<file path="src/rtl/imacf.sv">
// Iterative fractional multiply-accumulate unit.
// One multiplier bit is consumed per RUN cycle (LSB first, shift-add). The
// b[bits] step subtracts when b is signed, and a closing RUN cycle writes the
// product (or p + product) back into p.
// Optional feature: define IMACF_SATURATE_EN to clamp p on accumulate overflow
// instead of wrapping modulo 2^(2W).
module imacf #(
  parameter int unsigned WIDTH = 16
) (
  input  logic                     clk,
  input  logic                     rst,
  input  logic                     go,
  input  logic                     sign_a,
  input  logic                     sign_b,
  input  logic                     acc,
  input  logic [$clog2(WIDTH)-1:0] bits,
  input  logic [WIDTH-1:0]         a,
  input  logic [WIDTH-1:0]         b,
  output logic                     busy,
  output logic                     done,
  output logic                     ovf,
  output logic [2*WIDTH-1:0]       p
);

  localparam int unsigned BW = $clog2(WIDTH);
  localparam int unsigned CW = BW + 1;
  localparam int unsigned PW = 2 * WIDTH;

  typedef enum logic [1:0] {StIdle, StRun, StDone} state_e;

  state_e           state_q, state_d;
  logic [CW-1:0]    cnt_q, cnt_d;
  logic [BW-1:0]    bits_q, bits_d;
  logic             sgnb_q, sgnb_d;
  logic             acc_q, acc_d;
  logic             smode_q, smode_d;
  logic [WIDTH-1:0] b_q, b_d;
  logic [PW-1:0]    addend_q, addend_d;
  logic [PW-1:0]    prod_q, prod_d;
  logic [PW-1:0]    p_q, p_d;
  logic             ovf_q, ovf_d;

  logic [BW-1:0]    bits_c;
  logic [CW-1:0]    shamt;
  logic [PW-1:0]    a_ext;
  logic [PW:0]      sum;
  logic             acc_ovf;
  logic [PW-1:0]    acc_res;
  logic [CW-1:0]    last_cnt;
  logic [CW-1:0]    wb_cnt;

  // Operand preparation at capture: align A so that the final (MSB) step lands
  // on 2^(W-1), which scales the result by 2^(W-bits-1).
  always_comb begin
    // bits beyond W-1 can only occur for non-power-of-two W; clamp them
    if ({1'b0, bits} > CW'(WIDTH - 1)) begin
      bits_c = BW'(WIDTH - 1);
    end else begin
      bits_c = bits;
    end
    shamt = CW'(WIDTH - 1) - {1'b0, bits_c};
    a_ext = sign_a ? {{WIDTH{a[WIDTH-1]}}, a} : {{WIDTH{1'b0}}, a};
  end

  // Accumulate path: p + product with overflow detection and optional clamp.
  always_comb begin
    sum = {1'b0, p_q} + {1'b0, prod_q};
    if (smode_q) begin
      acc_ovf = (p_q[PW-1] == prod_q[PW-1]) && (sum[PW-1] != p_q[PW-1]);
    end else begin
      acc_ovf = sum[PW];
    end
    acc_res = sum[PW-1:0];
`ifdef IMACF_SATURATE_EN
    if (acc_ovf) begin
      if (smode_q) begin
        // both operands share a sign on signed overflow; clamp toward it
        acc_res = p_q[PW-1] ? {1'b1, {(PW-1){1'b0}}} : {1'b0, {(PW-1){1'b1}}};
      end else begin
        acc_res = '1;
      end
    end
`endif
  end

  // Iteration bookkeeping: steps 0..bits iterate, step bits+1 writes back.
  always_comb begin
    last_cnt = {1'b0, bits_q};
    wb_cnt   = {1'b0, bits_q} + CW'(1);
  end

  // Next-state and datapath update.
  always_comb begin
    state_d  = state_q;
    cnt_d    = cnt_q;
    bits_d   = bits_q;
    sgnb_d   = sgnb_q;
    acc_d    = acc_q;
    smode_d  = smode_q;
    b_d      = b_q;
    addend_d = addend_q;
    prod_d   = prod_q;
    p_d      = p_q;
    ovf_d    = ovf_q;
    unique case (state_q)
      StIdle: begin
        if (go) begin
          state_d  = StRun;
          cnt_d    = '0;
          bits_d   = bits_c;
          sgnb_d   = sign_b;
          acc_d    = acc;
          smode_d  = sign_a | sign_b;
          b_d      = b;
          addend_d = a_ext << shamt;
          prod_d   = '0;
          ovf_d    = 1'b0;
        end
      end
      StRun: begin
        if (cnt_q == wb_cnt) begin
          p_d     = acc_q ? acc_res : prod_q;
          ovf_d   = acc_q & acc_ovf;
          state_d = StDone;
        end else begin
          if (b_q[0]) begin
            // the sign bit of a two's complement multiplier has negative weight
            if (sgnb_q && (cnt_q == last_cnt)) begin
              prod_d = prod_q - addend_q;
            end else begin
              prod_d = prod_q + addend_q;
            end
          end
          b_d      = b_q >> 1;
          addend_d = addend_q << 1;
          cnt_d    = cnt_q + CW'(1);
        end
      end
      StDone: begin
        state_d = StIdle;
      end
      default: begin
        state_d = StIdle;
      end
    endcase
  end

  // State registers with synchronous active-high reset.
  always_ff @(posedge clk) begin
    if (rst) begin
      state_q  <= StIdle;
      cnt_q    <= '0;
      bits_q   <= '0;
      sgnb_q   <= 1'b0;
      acc_q    <= 1'b0;
      smode_q  <= 1'b0;
      b_q      <= '0;
      addend_q <= '0;
      prod_q   <= '0;
      p_q      <= '0;
      ovf_q    <= 1'b0;
    end else begin
      state_q  <= state_d;
      cnt_q    <= cnt_d;
      bits_q   <= bits_d;
      sgnb_q   <= sgnb_d;
      acc_q    <= acc_d;
      smode_q  <= smode_d;
      b_q      <= b_d;
      addend_q <= addend_d;
      prod_q   <= prod_d;
      p_q      <= p_d;
      ovf_q    <= ovf_d;
    end
  end

  // Outputs decode directly from registered state.
  always_comb begin
    busy = (state_q == StRun);
    done = (state_q == StDone);
    ovf  = ovf_q;
    p    = p_q;
  end

endmodule
</file>
<file path="config.mk">
export PLATFORM = asap7
export DESIGN_NAME = imacf
export DESIGN_NICKNAME = d
export VERILOG_FILES = /design/src/rtl/imacf.sv
export SDC_FILE = /design/constraint.sdc
export NUM_CORES = 1
export LEC_CHECK = 0
export BUFFER_PORTS_ARGS = -buffer_cell BUFx2_ASAP7_75t_R
export CELL_PAD_IN_SITES_DETAIL_PLACEMENT = 0
export CELL_PAD_IN_SITES_GLOBAL_PLACEMENT = 1
export CORE_UTILIZATION = 54
export CORNER = TC
export CTS_BUF_LIST = BUFx2_ASAP7_75t_R BUFx4_ASAP7_75t_R BUFx8_ASAP7_75t_R
export DETAILED_ROUTE_END_ITERATION = 12
export PLACE_DENSITY = 0.95
export SETUP_SLACK_MARGIN = 5.0
export SLEW_MARGIN = 20
export SYNTH_ARGS = -nofsm -noshare
export SYNTH_HDL_FRONTEND = slang
export SYNTH_SLANG_ARGS = --single-unit
</file>
<file path="constraint.sdc">
# times in ps, capacitances in fF
create_clock -name clk -period 1190 [get_ports clk]
set_input_delay 119 -clock clk [delete_from_list [all_inputs] [get_ports clk]]
set_output_delay 119 -clock clk [all_outputs]
set_load 1 [all_outputs]
</file>
Word level (Yosys, flattened, before mapping):

Cells that the tools add are included.

* muxes and demuxes: 23
* add/sub/neg operators: 6
* reductions and logical operators: 10
* equality and inequality tests: 10
* bitwise operators: 2
* shift operators: 1

Operators with widths (count)
* $mux W32: 8
* $pmux W32 S2: 2
* $add A32 B32 Y33: 1
* $add A32 B32 Y32: 1
* $mux W16: 2
* $pmux W16 S2: 1
* $shl A32 B5 Y32: 1
* $sub A32 B32 Y32: 1
* $mux W5: 2
* $pmux W5 S2: 1
* $reduce_and A2 Y1: 3
* $reduce_and A3 Y1: 2
* $add A4 B1 Y5 const B: 1
* $add A5 B1 Y5 const B: 1
* $eq A5 B4 Y1: 1
* $eq A5 B5 Y1: 1
* $sub A4 B4 Y5 const A: 1
* $mux W2: 2
* $ne A2 B1 Y1 const B: 2
* $ne A2 B2 Y1 const B: 2
* $pmux W2 S2: 1
* $reduce_and A4 Y1: 1
* $mux W1: 3
* $eq A2 B1 Y1 const B: 1
* other kinds (9): 10

* word-level logic and storage cells: 63
* input bits: 42
* output and inout bits: 35
* register bits: 127

Depth between registers and ports, before layout:

Gate-level depths: netlist (run 1).

* word-level depth: 7
* depth in mapped cells: 17
* mapped depth without buffers: 14

Worst setup path after synthesis (run 1):

OpenSTA, ideal clock, no wires.

* path type: reg-to-reg
* from: register bits_q[2]
* to: register prod_q[30]
* buffers on the path: 2
* setup time: 7.4 ps
* data required time: 1182.6 ps
* slack: 629.0 ps
* arrival time: 553.6 ps
* period minus slack after synthesis: 561.0 ps
* stages on the path, launching flop included: 17
* cells stage by stage: DFFHQNx1 > XNOR2x1 > AND5x2 > BUFx3 > BUFx2 > AO21x1 > XNOR2x2 > FAx1 > INVx1 > OA211x2 > OA31x2 > OR3x1 > AO21x1 > OA21x2 > OA21x2 > AND5x1 > OR5x1

* longest elaborated chain between the ends: 6
* elaborated cells on any way between the ends: 10
* classes of those cells: add/sub (1); eq/ne (3); mux (4); reduce/logical (2)

Ends and longest elaborated chain
* start: declaration: line 33 `logic [BW-1:0] bits_q, bits_d;`
* start signal: assignment: line 165 `bits_q <= bits_d;`
* parallel branches: the longest is 6 deep, another holds $add A4 B1 Y5
* end signal: assignment: line 171 `prod_q <= prod_d;`
* end: declaration: line 39 `logic [PW-1:0] prod_q, prod_d;`

Several ways; the timed one is not identified. The select of a mux whose other input is x is not followed.
A chain may end at the register's enable or synchronous reset.

Worst setup path after layout (run 1):

* from: register bits_q[0]
* to: register prod_q[30]

Same word-level chain as after synthesis.

==> results.cfg, run 1 <==
[die]
fp.dieH_um = 21.5
num_rows = 71
die-area_um2 = 461
ios = 77
initial_core_util = 0.549
fp.dieW_um = 21.5
core_region_area_um2 = 373

[routing]
drt_iter0_drc = 421
drc_errors = 0
num_vias = 15900
routed_wl_um = 4390
routed_via_density = 8.54
drt-pass1-iter-count = 4
drtAntennaViolNets = 0
routedWlPerCell_um = 2.36

[finish]
n_antenna_cell = 0
fin_util = 0.559
nets = 1750
drive_above_1_share = 0.407
fin_cells = 1861
final_cell_mix = INVx1 (148), AO21x1 (131), DFFHQNx1 (127), NAND2x1 (110), AND2x2 (109)
syn2layout_area_growth_pct = 1.76
final_area_um2 = 208
final_common_cell = INVx1

[clock_tree]
path_clk_slew_ps = 18
cts_tree = built
cts_buffer_depth = 2
clkSinkCount = 127
cts-resized-gates = 0
ctsHoldBuffers = 0
postCtsSetupBuffers = 0
cts_buffers = 17
root_buffer = BUFx4
htree_num_levels = 4
insertion_delay_ps = 84

[global_routing]
grt_pass1_vias = 13900
grtUsageTotal = 0.114
grt_pass1_wl_um = 6890
grt.overflow.total = 0
grt_max_degree = 69

[hold_path]
holdCritPathClass = flop to flop

[critical_path]
crit_arrival_ps = 717
r2r_slack_ps = 549
cp_max_fo = 48
end_kind = flop
cp.required_ps = 1266
crit_type = flop to flop
cp-start-kind = flop

[synth]
syn_area_um2 = 205
synth_nets = 1799
yosys_warnings = 1
avgSynthCellArea_um2 = 0.117
yosysSeqAreaShare = 0.181
synthDistinctLibCells = 45
ys_ff_latch = 127
netlist_instances = 1755

[placement]
pre_cts_ws_ps = 561
placed_cells = 1827
port_buffers = 76
dp_hpwl_um = 3330
place_area_um2 = 203
gp_congestion = 0.597

[timing]
finalMaxSlewViolations = 0
fin_crit_ps = 641
worst_slack_ps = 549
clock_skew_ps = 5.79
max_freq_mhz = 1560
grt_setup_unrepaired = false
tightestPinTransition_ps = 197
post-route-period-util = 0.538
fin_tns_setup_ps = 0
hold_violations = 0
hold_slack_ps = 57.4
setup_viol = 0
slew_headroom = 0.384

[run]
drv_cap = 0

[power_and_ir_drop]
power_density_nw_per_um2 = 2380
power_leakage_nw = 194
design_power_total_mw = 0.497
peakVddDrop_mv = 0.896

[outcome]
status = finished clean
==> path summary, 6_finish.rpt <==
path	startpoint	end	cells after the start
worst min register to register	b_q[12]	b_q[12]	1
worst max-delay path	bits_q[0]	prod_q[30]	12
worst min-delay path	b_q[12]	b_q[12]	1
worst max register to register	bits_q[0]	prod_q[30]	12
==> sequential cells by signal (all words and copies together), names as in the netlist <==
signal	count
prod_q	32
acc_q	1
state_q	2
cnt_q	5
sgnb_q	1
bits_q	4
b_q	16
p	32
smode_q	1
addend_q	32
ovf	1
==> kinds of logic (layout without fill, tap and decap cells) <==
group,Yosys count,after routing,synth area share
compound gates,558,558,0.330
xor+xnor,124,124,0.0977
fa+ha+maj,52,52,0.0340
buf+inv,303,267,0.0902
flops,127,127,0.181
simple gates,591,591,0.268
==> power by group <==
part           switching, mW  internal [mW]  total (mW)  leakage [nW]
combinational          0.113          0.107       0.220           160
sequential            0.0206          0.140       0.161          28.2
clock                 0.0596         0.0560       0.116          5.80
==> cells in the mapped netlist <==
cell,n,area share
AND2x2,109,0.047
AND3x1,80,0.034
AND3x4,2,0.0020
AND4x1,28,0.014
AND5x1,11,0.0063
AND5x2,4,0.0057
AO21x1,131,0.056
AO21x2,1,0.00050
AO221x1,24,0.017
AO22x1,10,0.0064
AO31x2,3,0.0034
AO32x1,30,0.017
AOI211x1,38,0.032
AOI21x1,26,0.015
AOI221x1,8,0.0080
AOI22x1,8,0.0057
BUFx2,132,0.047
BUFx3,14,0.0060
BUFx4,1,0.00050
BUFx4f,1,0.00057
BUFx6f,6,0.0043
DFFHQNx1,127,0.18
FAx1,2,0.0020
INVx1,149,0.032
MAJx2,50,0.032
NAND2x1,110,0.047
NAND3x1,7,0.0055
NOR2x1,51,0.022
NOR3x1,1,0.00078
OA211x2,83,0.047
OA21x2,98,0.049
OA221x2,4,0.0046
OA222x2,6,0.0051
OA22x2,15,0.011
OA31x2,12,0.013
OA33x2,2,0.0014
OAI21x1,33,0.019
OAI22x1,26,0.019
OR2x2,75,0.032
OR3x1,73,0.031
OR4x1,31,0.015
OR5x1,9,0.0051
XNOR2x1,7,0.0060
XNOR2x2,73,0.057
XOR2x2,44,0.034
==> worst max-delay path, stage by stage (launching register included) <==
cell      delay [ps]
DFFHQNx1          84
XNOR2x1           37
AND5x2           106
AND2x2            80
NOR2x1            32
XNOR2x1           25
XNOR2x2           51
OR2x2             32
OR3x1             35
OR2x2             25
OA21x2            29
AND5x1            26
OR5x1             45
==> final cells by class <==
cell class | count | area (um^2)
clock buffer | 18 | 3.08
clock inverter | 14 | 1.55
fill | 1996 | 164
inverter | 149 | 6.53
multi-input combinational | 1325 | 149
sequential | 127 | 37.0
tap | 142 | 4.14
timing repair buffer | 86 | 6.77
==> layer usage <==
| metal | vias up | GRT usage | wire length, um |
|---|---|---|---|
| M1 | 6173 | - | - |
| M2 | 8709 | 0.284 | 1780 |
| M3 | 956 | 0.226 | 2130 |
| M4 | 56 | 0.0261 | 431 |
| M5 | 2 | 0.0144 | 41 |
| M6 | 0 | 0 | 1 |
| M7 | - | 0 | 0 |
Note: power is estimated with default switching activity, not from simulation.
==> run 2: changes to the inputs <==
--- a/config.mk
+++ b/config.mk
@@ -8,11 +8,11 @@
 export BUFFER_PORTS_ARGS = -buffer_cell BUFx2_ASAP7_75t_R
 export CELL_PAD_IN_SITES_DETAIL_PLACEMENT = 0
 export CELL_PAD_IN_SITES_GLOBAL_PLACEMENT = 1
-export CORE_UTILIZATION = 54
+export CORE_UTILIZATION = 50
 export CORNER = TC
 export CTS_BUF_LIST = BUFx2_ASAP7_75t_R BUFx4_ASAP7_75t_R BUFx8_ASAP7_75t_R
 export DETAILED_ROUTE_END_ITERATION = 12
-export PLACE_DENSITY = 0.95
+export PLACE_DENSITY = 0.93
 export SETUP_SLACK_MARGIN = 5.0
 export SLEW_MARGIN = 20
 export SYNTH_ARGS = -nofsm -noshare
==> constraint.sdc (replaced) <==
# times in ps, capacitances in fF
create_clock -name clk -period 650 [get_ports clk]
set_input_delay 65 -clock clk [delete_from_list [all_inputs] [get_ports clk]]
set_output_delay 65 -clock clk [all_outputs]
set_load 1 [all_outputs]
==> run 2 against run 1 <==
Against the previous run:
- clock power rose by 71%
- final cell count increased by 1.1%
- sequential cell count did not move
- clock-buffer cell count rose by 2
- first-iteration DRC count increased by 18%
- critical path type unchanged
- critical path depth grew 1
- non-clock buffer count grew 16
- setup slack got worse by 490 ps
- wire length rose by 0.11%
- clock skew shrank 0.82 ps
==> results.cfg, run 2 (synthesized netlist as in run 1, its figures left out) <==
[outcome]
status = finished clean

[timing]
hold_slack_ps = 22.2
grt_setup_unrepaired = false
post-route-period-util = 0.902
finalMaxSlewViolations = 0
max_freq_mhz = 1710
tightestPinTransition_ps = 207
hold_violations = 0
worst_slack_ps = 64.0
setup_viol = 0
fin_crit_ps = 586
slew_headroom = 0.353
fin_tns_setup_ps = 0
clock_skew_ps = 4.97

[power_and_ir_drop]
power_density_nw_per_um2 = 4310
design_power_total_mw = 0.902
power_leakage_nw = 196
peakVddDrop_mv = 1.51

[critical_path]
cp.required_ps = 725
cp_max_fo = 22
cp-startpoint = cnt_q[0]
reg2reg_from = cnt_q[0]
r2r_slack_ps = 64
end_kind = flop
crit_arrival_ps = 661
crit_type = flop to flop
cp-start-kind = flop

[clock_tree]
insertion_delay_ps = 83
postCtsSetupBuffers = 0
cts_buffer_depth = 2
ctsHoldBuffers = 0
clkSinkCount = 127
path_clk_slew_ps = 16
cts_buffers = 17
cts-resized-gates = 0
cts_tree = built
htree_num_levels = 4
root_buffer = BUFx4

[run]
drv_cap = 0

[die]
initial_core_util = 0.507
die-area_um2 = 494
fp.dieH_um = 22.2
num_rows = 74
fp.dieW_um = 22.2
core_region_area_um2 = 404
ios = 77

[finish]
final_common_cell = INVx1
final_cell_mix = INVx1 (148), AO21x1 (131), DFFHQNx1 (127), NAND2x1 (110), AND2x2 (109)
n_antenna_cell = 0
nets = 1766
drive_above_1_share = 0.412
syn2layout_area_growth_pct = 2.33
fin_cells = 1882

[global_routing]
grt_pass1_vias = 14000
grtUsageTotal = 0.105
grt.overflow.total = 0
grt_max_degree = 69
grt_pass1_wl_um = 6970

[routing]
routedWlPerCell_um = 2.33
num_vias = 16000
routed_wl_um = 4390
drtAntennaViolNets = 0
routed_via_density = 8.48
drc_errors = 0
drt-pass1-iter-count = 4
drt_iter0_drc = 496

[placement]
pre_cts_ws_ps = 72.0
dp_hpwl_um = 3370
gp_congestion = 0.600
placed_cells = 1849
port_buffers = 76

[hold_path]
holdCritPathClass = input pin to flop
hold_start = b[15]
[run 2: cell count changes in the layout (fill, tap and decap cells not counted)]
| cell | delta |
|---|---|
| BUFx3 | +14 |
| INVx6 | -5 |
| INVx3 | +4 |
| BUFx6f | +2 |
| BUFx12 | +1 |
| BUFx12f | -1 |
| BUFx2 | +1 |
| BUFx8 | +1 |
| CKINVDCx5p33 | -1 |
| INVx2 | +1 |
| INVx4 | -1 |
| INVx5 | -1 |
[run 2: worst paths after layout]
path         cells past startpoint    endpoint
max                             13  prod_q[30]
min                              3     b_q[15]
max reg2reg                     13  prod_q[30]
min reg2reg                      1      b_q[7]
[run 2: report_power, final]
group	internal, mW	total (mW)	switching (mW)
clock	0.103	0.198	0.0950
sequential	0.258	0.286	0.0286
combinational	0.200	0.417	0.217
[run 2: final cells by class]
| class | count | area, um^2 |
|---|---|---|
| Clock buffer | 20 | 3.32 |
| Inverter | 149 | 6.53 |
| Fill cell | 2056 | 194 |
| Sequential cell | 127 | 37.0 |
| Multi-Input combinational cell | 1325 | 149 |
| Timing Repair Buffer | 102 | 8.25 |
| Tap cell | 148 | 4.32 |
| Clock inverter | 11 | 0.802 |
[run 2: per-stage QoR]
stage | utilization | area, um^2
5_1_grt | 0.519 | 209
3_3_place_gp | 0.508 | 205
2_1_floorplan | - | 205
6_report | 0.519 | 209
4_1_cts | 0.518 | 209
3_5_place_dp | 0.508 | 205
[run 2: metal layers]
metal / track usage / up-vias / wire length (um)
M1: - / 6206 / -
M7: 0 / - / 0
M5: 0.0158 / 2 / 45
M6: 0 / 0 / 3
M4: 0.0234 / 58 / 419
M2: 0.268 / 8762 / 1830
M3: 0.202 / 939 / 2100
[run 2: critical path, cell delays in order, from the launching register on]
cell and delay, ps:
DFFHQNx1 83, XNOR2x1 33, AND5x2 77, BUFx3 46
AO32x1 30, XOR2x2 32, XNOR2x2 40, OR4x1 39
OA221x2 36, AO21x1 24, OA21x2 30, OA21x2 31
AND5x1 25, OR5x1 45
==> run 3: changes to the inputs <==
--- a/config.mk
+++ b/config.mk
@@ -5,14 +5,17 @@
 export SDC_FILE = /design/constraint.sdc
 export NUM_CORES = 1
 export LEC_CHECK = 0
+export ABC_AREA = 1
 export BUFFER_PORTS_ARGS = -buffer_cell BUFx2_ASAP7_75t_R
 export CELL_PAD_IN_SITES_DETAIL_PLACEMENT = 0
 export CELL_PAD_IN_SITES_GLOBAL_PLACEMENT = 1
+export CORE_ASPECT_RATIO = 1.25
+export CORE_MARGIN = 1
 export CORE_UTILIZATION = 50
 export CORNER = TC
 export CTS_BUF_LIST = BUFx2_ASAP7_75t_R BUFx4_ASAP7_75t_R BUFx8_ASAP7_75t_R
 export DETAILED_ROUTE_END_ITERATION = 12
-export PLACE_DENSITY = 0.93
+export PLACE_DENSITY = 0.94
 export SETUP_SLACK_MARGIN = 5.0
 export SLEW_MARGIN = 20
 export SYNTH_ARGS = -nofsm -noshare
==> run 3 against run 2 <==
Against the previous run:
- worst hold slack lost 1.2 ps
- die area grew 3.6%
- critical endpoint is now prod_q[27]
- non-clock buffer count shrank 8
- largest cell class unchanged
- fmax grew 6.9%
- first-iteration DRC count shrank 40%
- via count grew 0.92%
- highest routed layer is now M5
- design area grew 6.5%
- critical path type unchanged
==> results.cfg, run 3 <==
[critical_path]
crit_arrival_ps = 606
r2r_slack_ps = 102
cp_max_fo = 21
end_kind = flop
crit_type = flop to flop
reg2reg_depth = 18
reg2reg_from = cnt_q[3]
slowest_stage = DFFHQNx1
crit_chain = XNOR2x1 > NAND3x1 > NOR2x2 > BUFx3 > NOR2x1 > NAND2x1 > AOI21x1 > NOR2x1 > NAND2x1 > INVx2 > NAND2x1 > NOR2x1 > NAND2x1 > NOR2x1 > NOR2x1 > AOI21x1 > NAND2x1 > AOI21x1
r2r_end = prod_q[27]
cp.required_ps = 708
cp-start-kind = flop
worst_path_largest_cell_delay_ps = 74

[clock_tree]
path_clk_slew_ps = 18
root_buffer = BUFx8
insertion_delay_ps = 70
clkSinkCount = 127
postCtsSetupBuffers = 0
cts_tree = built
cts_buffers = 17
cts-resized-gates = 0
ctsHoldBuffers = 0
cts_buffer_depth = 2
htree_num_levels = 4

[hold_path]
hold_start = acc
whs_endpoint = acc_q
whs_path_depth = 2
holdCritPathClass = input pin to flop

[synth]
ys_ff_latch = 127
yosysSeqAreaShare = 0.174
avgSynthCellArea_um2 = 0.109
synth_ff_type = DFFHQNx1
synth_nets = 2001
synthTopCellsByCount = INVx1 (259), NAND2x1 (228), NOR2x1 (208)
synth_largest_area_cell = DFFHQNx1
yosys_warnings = 1
synth_area_leaders = DFFHQNx1 (17%), AOI21x1 (10%), NAND2x1 (9.4%), NOR2x1 (8.6%), OAI21x1 (7.2%)
netlist.area_leader.share = 0.174
synthDistinctLibCells = 36
syn_area_um2 = 213
synthArstFlopShare = 0
yosysMostFrequentCell = INVx1
netlist_instances = 1957

[routing]
routedWlPerCell_um = 2.14
drt_iter0_drc = 296
drt-pass1-iter-count = 5
routed_wl_um = 4600
drtAntennaViolNets = 0
routed_via_density = 7.48
num_vias = 16100
drc_errors = 0

[timing]
worst_slack_ps = 102
finalMaxSlewViolations = 0
clock_skew_ps = 6.30
tightestPinTransition_ps = 223
post-route-period-util = 0.843
slew_headroom = 0.304
grt_setup_unrepaired = false
fin_tns_setup_ps = 0
fin_crit_ps = 548
hold_violations = 0
setup_viol = 0
max_freq_mhz = 1820

[global_routing]
grt_pass1_wl_um = 7300
grt_pass1_vias = 14700
grt.overflow.total = 0
grtUsageTotal = 0.111
grt_max_degree = 78

[die]
core_region_area_um2 = 423
ios = 77
fp.dieH_um = 25.1
initial_core_util = 0.503
num_rows = 85
die-area_um2 = 512
fp.dieW_um = 20.4

[finish]
final_common_cell = INVx1
multi_input_area_um2 = 156
nFillCells = 2281
syn2layout_area_growth_pct = 4.93
final_area_um2 = 223
n_antenna_cell = 0
final_cell_mix = INVx1 (257), NAND2x1 (228), NOR2x1 (208), AOI21x1 (186), AO21x1 (156)
ff_latch_area_um2 = 37.0
nets = 2015
drive_above_1_share = 0.258

[placement]
dp_hpwl_um = 3820
gp_congestion = 0.620
place_area_um2 = 217
pre_cts_ws_ps = 117
port_buffers = 76

[power_and_ir_drop]
power_density_nw_per_um2 = 4370
peakVddDrop_mv = 1.71
design_power_total_mw = 0.974
power_leakage_nw = 200

[run]
drv_cap = 0

[outcome]
status = finished clean
[run 3: changes by cell type in the layout (fill, tap and decap cells not counted), sizes merged, moves of 65 or more]
cell,delta
NOR2,+168
XNOR2,-67
INV,+121
NAND2,+143
OR2,-71
OR3,-65
AOI21,+160
OAI21,+99
[run 3: kinds of logic (layout without fill, tap and decap cells)]
kind of cell,Yosys count,after routing,synth area share
XOR/XNOR,80,80,0.0606
AND/OR/NAND/NOR,709,709,0.321
buffers and inverters,371,398,0.0938
adder cells (fa/ha/maj),4,4,0.00316
AO/OA/AOI/OAI,666,666,0.347
flip-flops,127,127,0.174
[run 3: power by group]
group	internal, mW	switching, mW	leakage [nW]
sequential	0.260	0.0248	28.2
combinational	0.167	0.300	166
clock	0.108	0.115	6.19
total	0.534	0.440	200
[run 3: routing by layer]
layer | GRT usage | wire, um | vias to the layer above
M5 | 0.0222 | 95 | 0
M1 | - | - | 6471
M2 | 0.246 | 1710 | 8701
M7 | 0 | 0 | -
M3 | 0.240 | 2400 | 833
M4 | 0.0256 | 393 | 109
M6 | 0 | 0 | 0
[run 3: through the flow]
step	utilization	cells	hold WS, ps
global placement	0.512	2118	63.5
CTS	0.526	2152	17.3
global route	0.528	2154	16.2
detailed placement	0.513	2120	64.2
floorplan	-	1957	61.9
finish	0.528	2154	21.0
[run 3: worst max path at each step]
stage	from	endpoint	slack, ps	cells past startpoint
after global placement	cnt_q[3]	prod_q[30]	117	17
after CTS	cnt_q[3]	prod_q[30]	108	17
after detailed placement	cnt_q[3]	prod_q[30]	117	17
final	cnt_q[3]	prod_q[27]	102	18
after global routing	cnt_q[3]	prod_q[25]	80	15
after floorplan	cnt_q[3]	prod_q[24]	179	17
[run 3: worst max-delay path: cells and delay by family (launching register included)]
kind / cells / cell delay [ps]
AND/OR/NAND/NOR: 12 / 306
AO/OA/AOI/OAI: 3 / 48
XOR/XNOR: 1 / 34
flip-flops: 1 / 74
buffers and inverters: 2 / 64
[run 3: area by class of cell]
cell class,instances,area share
clock buffer,18,0.0141
tap,170,0.0222
clock inverter,14,0.0114
sequential,127,0.166
inverter,272,0.0543
timing repair buffer,94,0.0343
multi-input combinational,1459,0.698
